## config.mk

```make
export PLATFORM = asap7
export DESIGN_NAME = bm_match_accum_stage
export DESIGN_NICKNAME = d
export VERILOG_FILES = /design/src/rtl/bm_match_accum_stage.sv
export SDC_FILE = /design/constraint.sdc
export NUM_CORES = 1
export LEC_CHECK = 0
export ABC_CLOCK_PERIOD_IN_PS = 380
export BUFFER_PORTS_ARGS = -buffer_cell BUFx3_ASAP7_75t_R
export CORE_ASPECT_RATIO = 0.8
export CORE_MARGIN = 1
export CORE_UTILIZATION = 52
export CORNER = BC
export DETAILED_ROUTE_END_ITERATION = 8
export PLACE_DENSITY = 0.89
export SLEW_MARGIN = 0
export SYNTH_ARGS = -nofsm -noshare
export SYNTH_HDL_FRONTEND = slang
export SYNTH_SLANG_ARGS = --single-unit
```

## constraint.sdc

```tcl
# times in ps, capacitances in fF
create_clock -name clock -period 380 [get_ports clock]
set_input_delay 38 -clock clock [delete_from_list [all_inputs] [get_ports clock]]
set_output_delay 38 -clock clock [all_outputs]
set_load 2 [all_outputs]
```

## src/rtl/bm_match_accum_stage.sv

```systemverilog
// -----------------------------------------------------------------------------
// bm_match_accum_stage
//
// Purpose:
//   Frame accumulator that sits after the match-primitive MAC outputs. On each
//   accepted beat the three unsigned lanes are added together, and that lane
//   sum is added into a running frame total. After ACC_LEN beats the total is
//   presented on a valid/ready output. It stays there until the downstream
//   stage takes it. No beats are accepted while a finished total is waiting.
//
// Optional feature (compile-time macro):
//   ACCUM_SATURATE_EN - defined  : any carry clamps the frame total to
//                                  2^ACC_W-1 for the rest of the frame
//                       undefined: the total wraps modulo 2^ACC_W
//   In both modes out_ovf reports that the frame overflowed ACC_W bits.
//
// Ports:
//   clock      in   1        single clock, all logic on posedge
//   reset      in   1        synchronous, active-high
//   in_valid   in   1        input beat present
//   in_ready   out  1        stage can accept a beat (state != HOLD)
//   in_d0..2   in   DATA_W   unsigned lanes
//   out_valid  out  1        frame total present
//   out_ready  in   1        downstream accepts the total
//   out_sum    out  ACC_W    frame total
//   out_ovf    out  1        frame total exceeded ACC_W bits
// -----------------------------------------------------------------------------
module bm_match_accum_stage #(
  parameter int DATA_W  = 18,
  parameter int ACC_LEN = 4,
  parameter int ACC_W   = 24
) (
  input  logic              clock,
  input  logic              reset,
  input  logic              in_valid,
  output logic              in_ready,
  input  logic [DATA_W-1:0] in_d0,
  input  logic [DATA_W-1:0] in_d1,
  input  logic [DATA_W-1:0] in_d2,
  output logic              out_valid,
  input  logic              out_ready,
  output logic [ACC_W-1:0]  out_sum,
  output logic              out_ovf
);

  localparam int CNT_W = (ACC_LEN > 1) ? $clog2(ACC_LEN) : 1;

  typedef enum logic [1:0] {
    IDLE,
    ACCUM,
    HOLD
  } state_t;

  state_t             r_state;
  state_t             w_state_nxt;
  logic [CNT_W-1:0]   r_cnt;
  logic [ACC_W-1:0]   r_acc;
  logic               r_ovf_acc;
  logic               r_out_valid;
  logic [ACC_W-1:0]   r_out_sum;
  logic               r_out_ovf;

  logic               w_accept;
  logic               w_last;
  logic               w_frame_start;
  logic [ACC_W-1:0]   w_lane_sum;
  logic [ACC_W-1:0]   w_base;
  logic [ACC_W:0]     w_sum_full;
  logic               w_carry;
  logic               w_ovf_nxt;
  logic [ACC_W-1:0]   w_nxt;

  assign in_ready      = (r_state != HOLD);
  assign w_accept      = in_valid & in_ready;
  assign w_last        = (r_cnt == CNT_W'(ACC_LEN - 1));
  assign w_frame_start = (r_cnt == '0);

  // ACC_W >= DATA_W+2 guarantees three lanes never overflow the lane sum.
  assign w_lane_sum = ACC_W'(in_d0) + ACC_W'(in_d1) + ACC_W'(in_d2);

  // The first beat of a frame starts from zero. This does not depend on the
  // accumulator having been cleared beforehand.
  assign w_base     = w_frame_start ? '0 : r_acc;
  assign w_sum_full = {1'b0, w_base} + {1'b0, w_lane_sum};
  assign w_carry    = w_sum_full[ACC_W];
  assign w_ovf_nxt  = (w_frame_start ? 1'b0 : r_ovf_acc) | w_carry;

`ifdef ACCUM_SATURATE_EN
  // Once the frame has overflowed, the total is pinned at full scale.
  assign w_nxt = w_ovf_nxt ? '1 : w_sum_full[ACC_W-1:0];
`else
  assign w_nxt = w_sum_full[ACC_W-1:0];
`endif

  // NOTE: state and data registers use non-blocking assignments. Every flop
  // then samples pre-edge values, whatever order the blocks are evaluated in.
  always_ff @(posedge clock) begin
    if (reset) r_state <= IDLE;
    else       r_state <= w_state_nxt;
  end

  // NOTE: next-state is defaulted to the current state before the case.
  // Paths that do not assign it therefore cannot infer a latch.
  always_comb begin
    w_state_nxt = r_state;
    case (r_state)
      IDLE:    if (w_accept) w_state_nxt = w_last ? HOLD : ACCUM;
      ACCUM:   if (w_accept && w_last) w_state_nxt = HOLD;
      HOLD:    if (r_out_valid && out_ready) w_state_nxt = IDLE;
      default: w_state_nxt = IDLE;
    endcase
  end

  // NOTE: every datapath register is reset, not only the control state.
  // This means out_sum/out_ovf read as zero after reset, and a frame that was
  // cut off by reset leaves nothing behind.
  always_ff @(posedge clock) begin
    if (reset) begin
      r_acc       <= '0;
      r_cnt       <= '0;
      r_ovf_acc   <= 1'b0;
      r_out_valid <= 1'b0;
      r_out_sum   <= '0;
      r_out_ovf   <= 1'b0;
    end else if (w_accept) begin
      if (w_last) begin
        r_out_sum   <= w_nxt;
        r_out_ovf   <= w_ovf_nxt;
        r_out_valid <= 1'b1;
        r_acc       <= '0;
        r_cnt       <= '0;
        r_ovf_acc   <= 1'b0;
      end else begin
        r_acc       <= w_nxt;
        r_cnt       <= r_cnt + 1'b1;
        r_ovf_acc   <= w_ovf_nxt;
      end
    end else if (r_out_valid && out_ready) begin
      // out_sum/out_ovf keep their value; only the next frame replaces them.
      r_out_valid <= 1'b0;
    end
  end

  assign out_valid = r_out_valid;
  assign out_sum   = r_out_sum;
  assign out_ovf   = r_out_ovf;

endmodule

```

# == Word level (Yosys, flattened, before mapping) ==
# Index checks and enable logic that the tools add are counted.
# word_totals
ff_bits,55
inputBits,58
out_inout_bits,27
# op_classes
addsub,4
eq_ne,8
muxes,13
bitwise,2
n_reduce_logical,8
# op_table
op,count
24-bit two-way mux,2
24-bit by 20-bit adder with 25-bit output,1
19-bit by 18-bit adder with 20-bit output,1
18-bit by 18-bit adder with 19-bit output,1
2-bit two-way mux,5
2-bit inequality test (second input constant),4
2-bit one-hot mux with 3 select lines,1
1-bit two-way mux,5
2-bit == test (second input constant),2
2-bit logical NOT,2
2-bit AND reduction,2
3-bit AND reduction,1
2-bit by 1-bit adder with 2-bit output (second input constant),1
2-bit by 1-bit == test with 1-bit output (second input constant),1
1-bit logical AND,2
2-bit by 1-bit inequality test with 1-bit output (second input constant),1
2-bit nonzero test,1
1-bit bitwise AND,1
1-bit OR,1

# == Depth between registers and ports, before layout ==
# logic_depth
depth_word,5
depth_mapped,17
mapped_depth_nobuf,15

# == Worst setup path before layout ==
# No wires, ideal clock.
# synth_path
path_kind,register to register
from,register r_cnt[1]
to,"register r_out_sum[20], in the netlist out_sum[20]"
setup_ps,15.4
arrival_ps,395.7
setup_slack_ps,-31.0
path_stages_with_launch,15
n_path_buf,3
period_less_slack_ps,411.0
cell_sequence,DFFHQNx1 BUFx6f AND2x2 BUFx2 BUFx2 NOR2x1 FAx1 XNOR2x2 OR4x1 OA211x2 OA21x2 OA21x2 OA21x2 OAI21x1 AND4x2
# synth_between
elab_chain_len,3
elab_cells_between_ends,5
# synth_rtl
element,line,rtl
"start, declared",56,logic [CNT_W-1:0] r_cnt;
"start signal, assigned",135,r_cnt <= r_cnt + 1'b1;
2-bit logical NOT,76,assign w_frame_start = (r_cnt == '0);
24-bit two-way mux,83,assign w_base = w_frame_start ? '0 : r_acc;
24-bit by 20-bit adder with 25-bit output,84,"assign w_sum_full = {1'b0, w_base} + {1'b0, w_lane_sum};"
"end signal, assigned",127,r_out_sum <= w_nxt;
"end, declared",60,logic [ACC_W-1:0] r_out_sum;
# Parallel ways exist; a longest one is shown, timed or not.
# A chain may end at the register's enable or synchronous reset.

# == Worst setup path in the final report ==
# layout_path
from,register r_cnt[0]
to,"register r_out_sum[20], in the netlist out_sum[20]"
# The elaborated chain is that of the path after synthesis.

==> flow_summary.yaml <==
run_status:
  status: "complete, no violations"
power_and_ir_drop:
  cellPowerDensity_nw_per_um2: 14900
  peakVddDrop_v: 0.00494
  power_frac_comb_pct: 60.8
  p_int_mw: 0.696
  p_leak_nw: 52.6
  seq_power_share_pct: 25.3
  switching_share_pct: 38.6
  total_power_mw: 1.13
  switchingPower_mw: 0.437
  clkPwrFrac_pct: 13.9
clock_tree:
  cts_buffer_depth: 2
  cts_tree: "built"
  hold_buffers: 0
  clock-root-buffer: "BUFx4"
  cts_num_sinks: 55
  htreeDepth: 2
  post_cts_resized: 0
  cts.clk_slew.worst_paths_ps: 25
  post-cts-setup-buffers: 0
  clk_latency_ps: 47
  cts-buffers-inserted: 5
yosys:
  synth_top_cells_by_count: "INVx1 (90), DFFHQNx1 (55), FAx1 (36)"
  synth_top_cell_by_area: "DFFHQNx1"
  yosysMostFrequentCell: "INVx1"
  synth-seq-cells: 55
  synth_warnings: 1
  synth_cell_type_count: 33
  synth_area_sq_um: 65.3
  avgSynthCellArea_sq_um: 0.124
  syn_nets: 622
  synth_top_cells_by_area: "DFFHQNx1 (25%), FAx1 (11%), XNOR2x2 (6.4%), INVx1 (6.0%), OA21x2 (5.0%)"
  syn_inst: 528
  ys_seq_area_share_pct: 24.5
  synthFlopType: "DFFHQNx1"
  async_flop_share_pct: 0
  synth_top_area_share_pct: 24.5
setup_path:
  cp-start-kind: "flip-flop"
  cpMostUsedCell: "OA21x2"
  reg2reg_from: "r_cnt[0]"
  critPathMaxStageDelay_ps: 68
  worstSetupPathType: "reg2reg"
  r2r_slack_ps: 11
  crit_fanout: 11
  endpoint_kind: "flip-flop"
  cp.arrival_ps: 408
  crit_start: "r_cnt[0]"
  crit_slowest_cell: "FAx1"
  required_ps: 419
  cp_cell_sequence: "AND2x4 -> BUFx6f -> NOR2x1 -> FAx1 -> OA22x2 -> OR4x1 -> OA211x2 -> OA21x2 -> OA21x2 -> OA21x2 -> OAI21x1 -> AND4x2"
final_layout:
  drive_gt1_share_pct: 45.6
  fin_cells: 682
  antenna_cells: 0
  fin_nets: 703
  area_delta_synth_final_pct: 16.0
  final_cell_area_sq_um: 75.8
floorplan:
  io_pins: 85
  initial_core_util_pct: 53.9
  core.rowCount: 36
  fp.dieW_um: 14.5
  dieArea_sq_um: 175
  core_sq_um: 121
  die-height_um: 12.0
route:
  dr_wl_m3_um: 579
  wirelength_um: 1260
  via_per_inst: 7.00
  dr_total_vias: 4775
  antenna_left: 0
  drt_first_pass_iters: 5
  wl_per_cell_um: 1.84
  drc: 0
  m4WireLength_um: 163
  m2_length_um: 466
  drtIter0Drc: 108
placed_design:
  numPlacedInstances: 671
  hpwl_um: 1000
  port_buffers: 84
  dpl_cell_area_sq_um: 74.0
  gp_congestion: 0.575
timing:
  max_freq_ghz: 2.71
  finClkSkew_ps: 3.81
  worstMarginPinSlew_ps: 194
  rsz0062_at_grt: "no"
  hold_viol: 0
  slew_viol_final: 0
  period_needed_ps: 369
  post-route-period-util_pct: 97.2
  finalSetupViolations: 0
  relSlewSlack_pct: 39.2
worst_hold_path:
  min_path_type: "in2reg"
  hp-start: "reset"
run:
  cap_violations: 0
global_routing:
  track_usage_pct: 8.86
  grt_overflow: 0
  grt_start_max_net_pins: 42
  grt_pass1_wl_um: 2080
  grt_pass1_vias: 4675
-- power groups by stage --
stage | combinational (mW) | sequential [mW] | clock, mW
detailed placement | 0.679 | 0.296 | 0
global route | 0.713 | 0.288 | 0.164
floorplan | 0.605 | 0.293 | 0
CTS | 0.682 | 0.287 | 0.158
finish | 0.689 | 0.287 | 0.157
global placement | 0.674 | 0.295 | 0
-- logic make-up (layout without fill, tap and decap cells) --
logic type	count (synthesis)	count (layout)	share of synthesized area [%]
fa+ha+maj	52	52	14.5
flops	55	55	24.5
simple gates	149	149	20.5
compound gates	117	117	21.3
buf+inv	113	195	8.81
xor+xnor	42	42	10.3
-- worst max-delay path, delay by kind of cell (launching register included) --
| family | cells | cell delay [ps] |
|---|---|---|
| buffers and inverters | 1 | 21 |
| and+or+nand+nor | 4 | 87 |
| AOI/OAI and AO/OA | 6 | 133 |
| adders and majority gates | 1 | 68 |
| DFF | 1 | 45 |
-- path summary, 6_finish.rpt --
path            endpoint  depth (start not counted)
min            out_valid                          2
min reg2reg  out_sum[19]                          1
max          out_sum[20]                         12
max reg2reg  out_sum[20]                         12
-- cells in the final DEF (no fill, tap or decap) --
| cell type | count |
|---|---|
| OR5x1 | 1 |
| AND4x1 | 2 |
| DFFHQNx1 | 55 |
| XOR2x2 | 15 |
| XNOR2x1 | 1 |
| OA21x2 | 32 |
| OA33x2 | 1 |
| NAND3x1 | 1 |
| OAI22x1 | 16 |
| AND3x1 | 5 |
| AOI211x1 | 1 |
| OA211x2 | 21 |
| INVx1 | 90 |
| OR3x1 | 18 |
| OR4x1 | 9 |
| XNOR2x2 | 26 |
| AND2x2 | 23 |
| AO22x1 | 10 |
| AO21x1 | 12 |
| AND4x2 | 1 |
| BUFx6f | 1 |
| AOI21x1 | 8 |
| AND2x4 | 1 |
| BUFx3 | 96 |
| MAJx2 | 16 |
| AND5x1 | 1 |
| OAI21x1 | 10 |
| OA31x2 | 3 |
| OR2x2 | 31 |
| NAND2x1 | 26 |
| OA22x2 | 3 |
| NOR2x1 | 29 |
| BUFx24 | 1 |
| CKINVDCx5p33 | 2 |
| BUFx4 | 5 |
| FAx1 | 36 |
| NOR3x1 | 1 |
-- stage by stage --
stage               setup TNS, ps  hold WS [ps]  worst slack, ps  util, %
floorplan                       0          34.2             4.50        -
global placement                0          35.4             5.64     61.0
detailed placement          -8.14          35.5            -1.75     61.0
CTS                             0          2.17             9.82     62.3
global route                    0          1.80             1.31     62.5
finish                          0          2.01             10.7     62.5
-- flip-flops by register name (all words and copies together) (netlist names) --
register and cells:
r_ovf_acc 1, r_cnt 2, out_sum 24, out_ovf 1, r_state 2, out_valid 1
r_acc 24
-- area by class of cell --
cell class	count	area, sq um
Clock buffer	6	0.948
Clock inverter	2	0.642
Fill cell	613	45.4
Inverter	90	3.94
Multi-Input combinational cell	360	43.6
Sequential cell	55	16.0
Tap cell	72	2.10
Timing Repair Buffer	97	8.54
-- routing by layer --
layer / share of wire (%) / track usage, % / vias up
M1: - / - / 1805
M2: 37 / 20.9 / 2550
M3: 46 / 17.1 / 370
M4: 13 / 2.90 / 50
M5: 3.7 / 2.41 / 0
M6: 0 / 0 / 0
M7: 0 / 0 / -
Power figures use the tool's default switching activity.
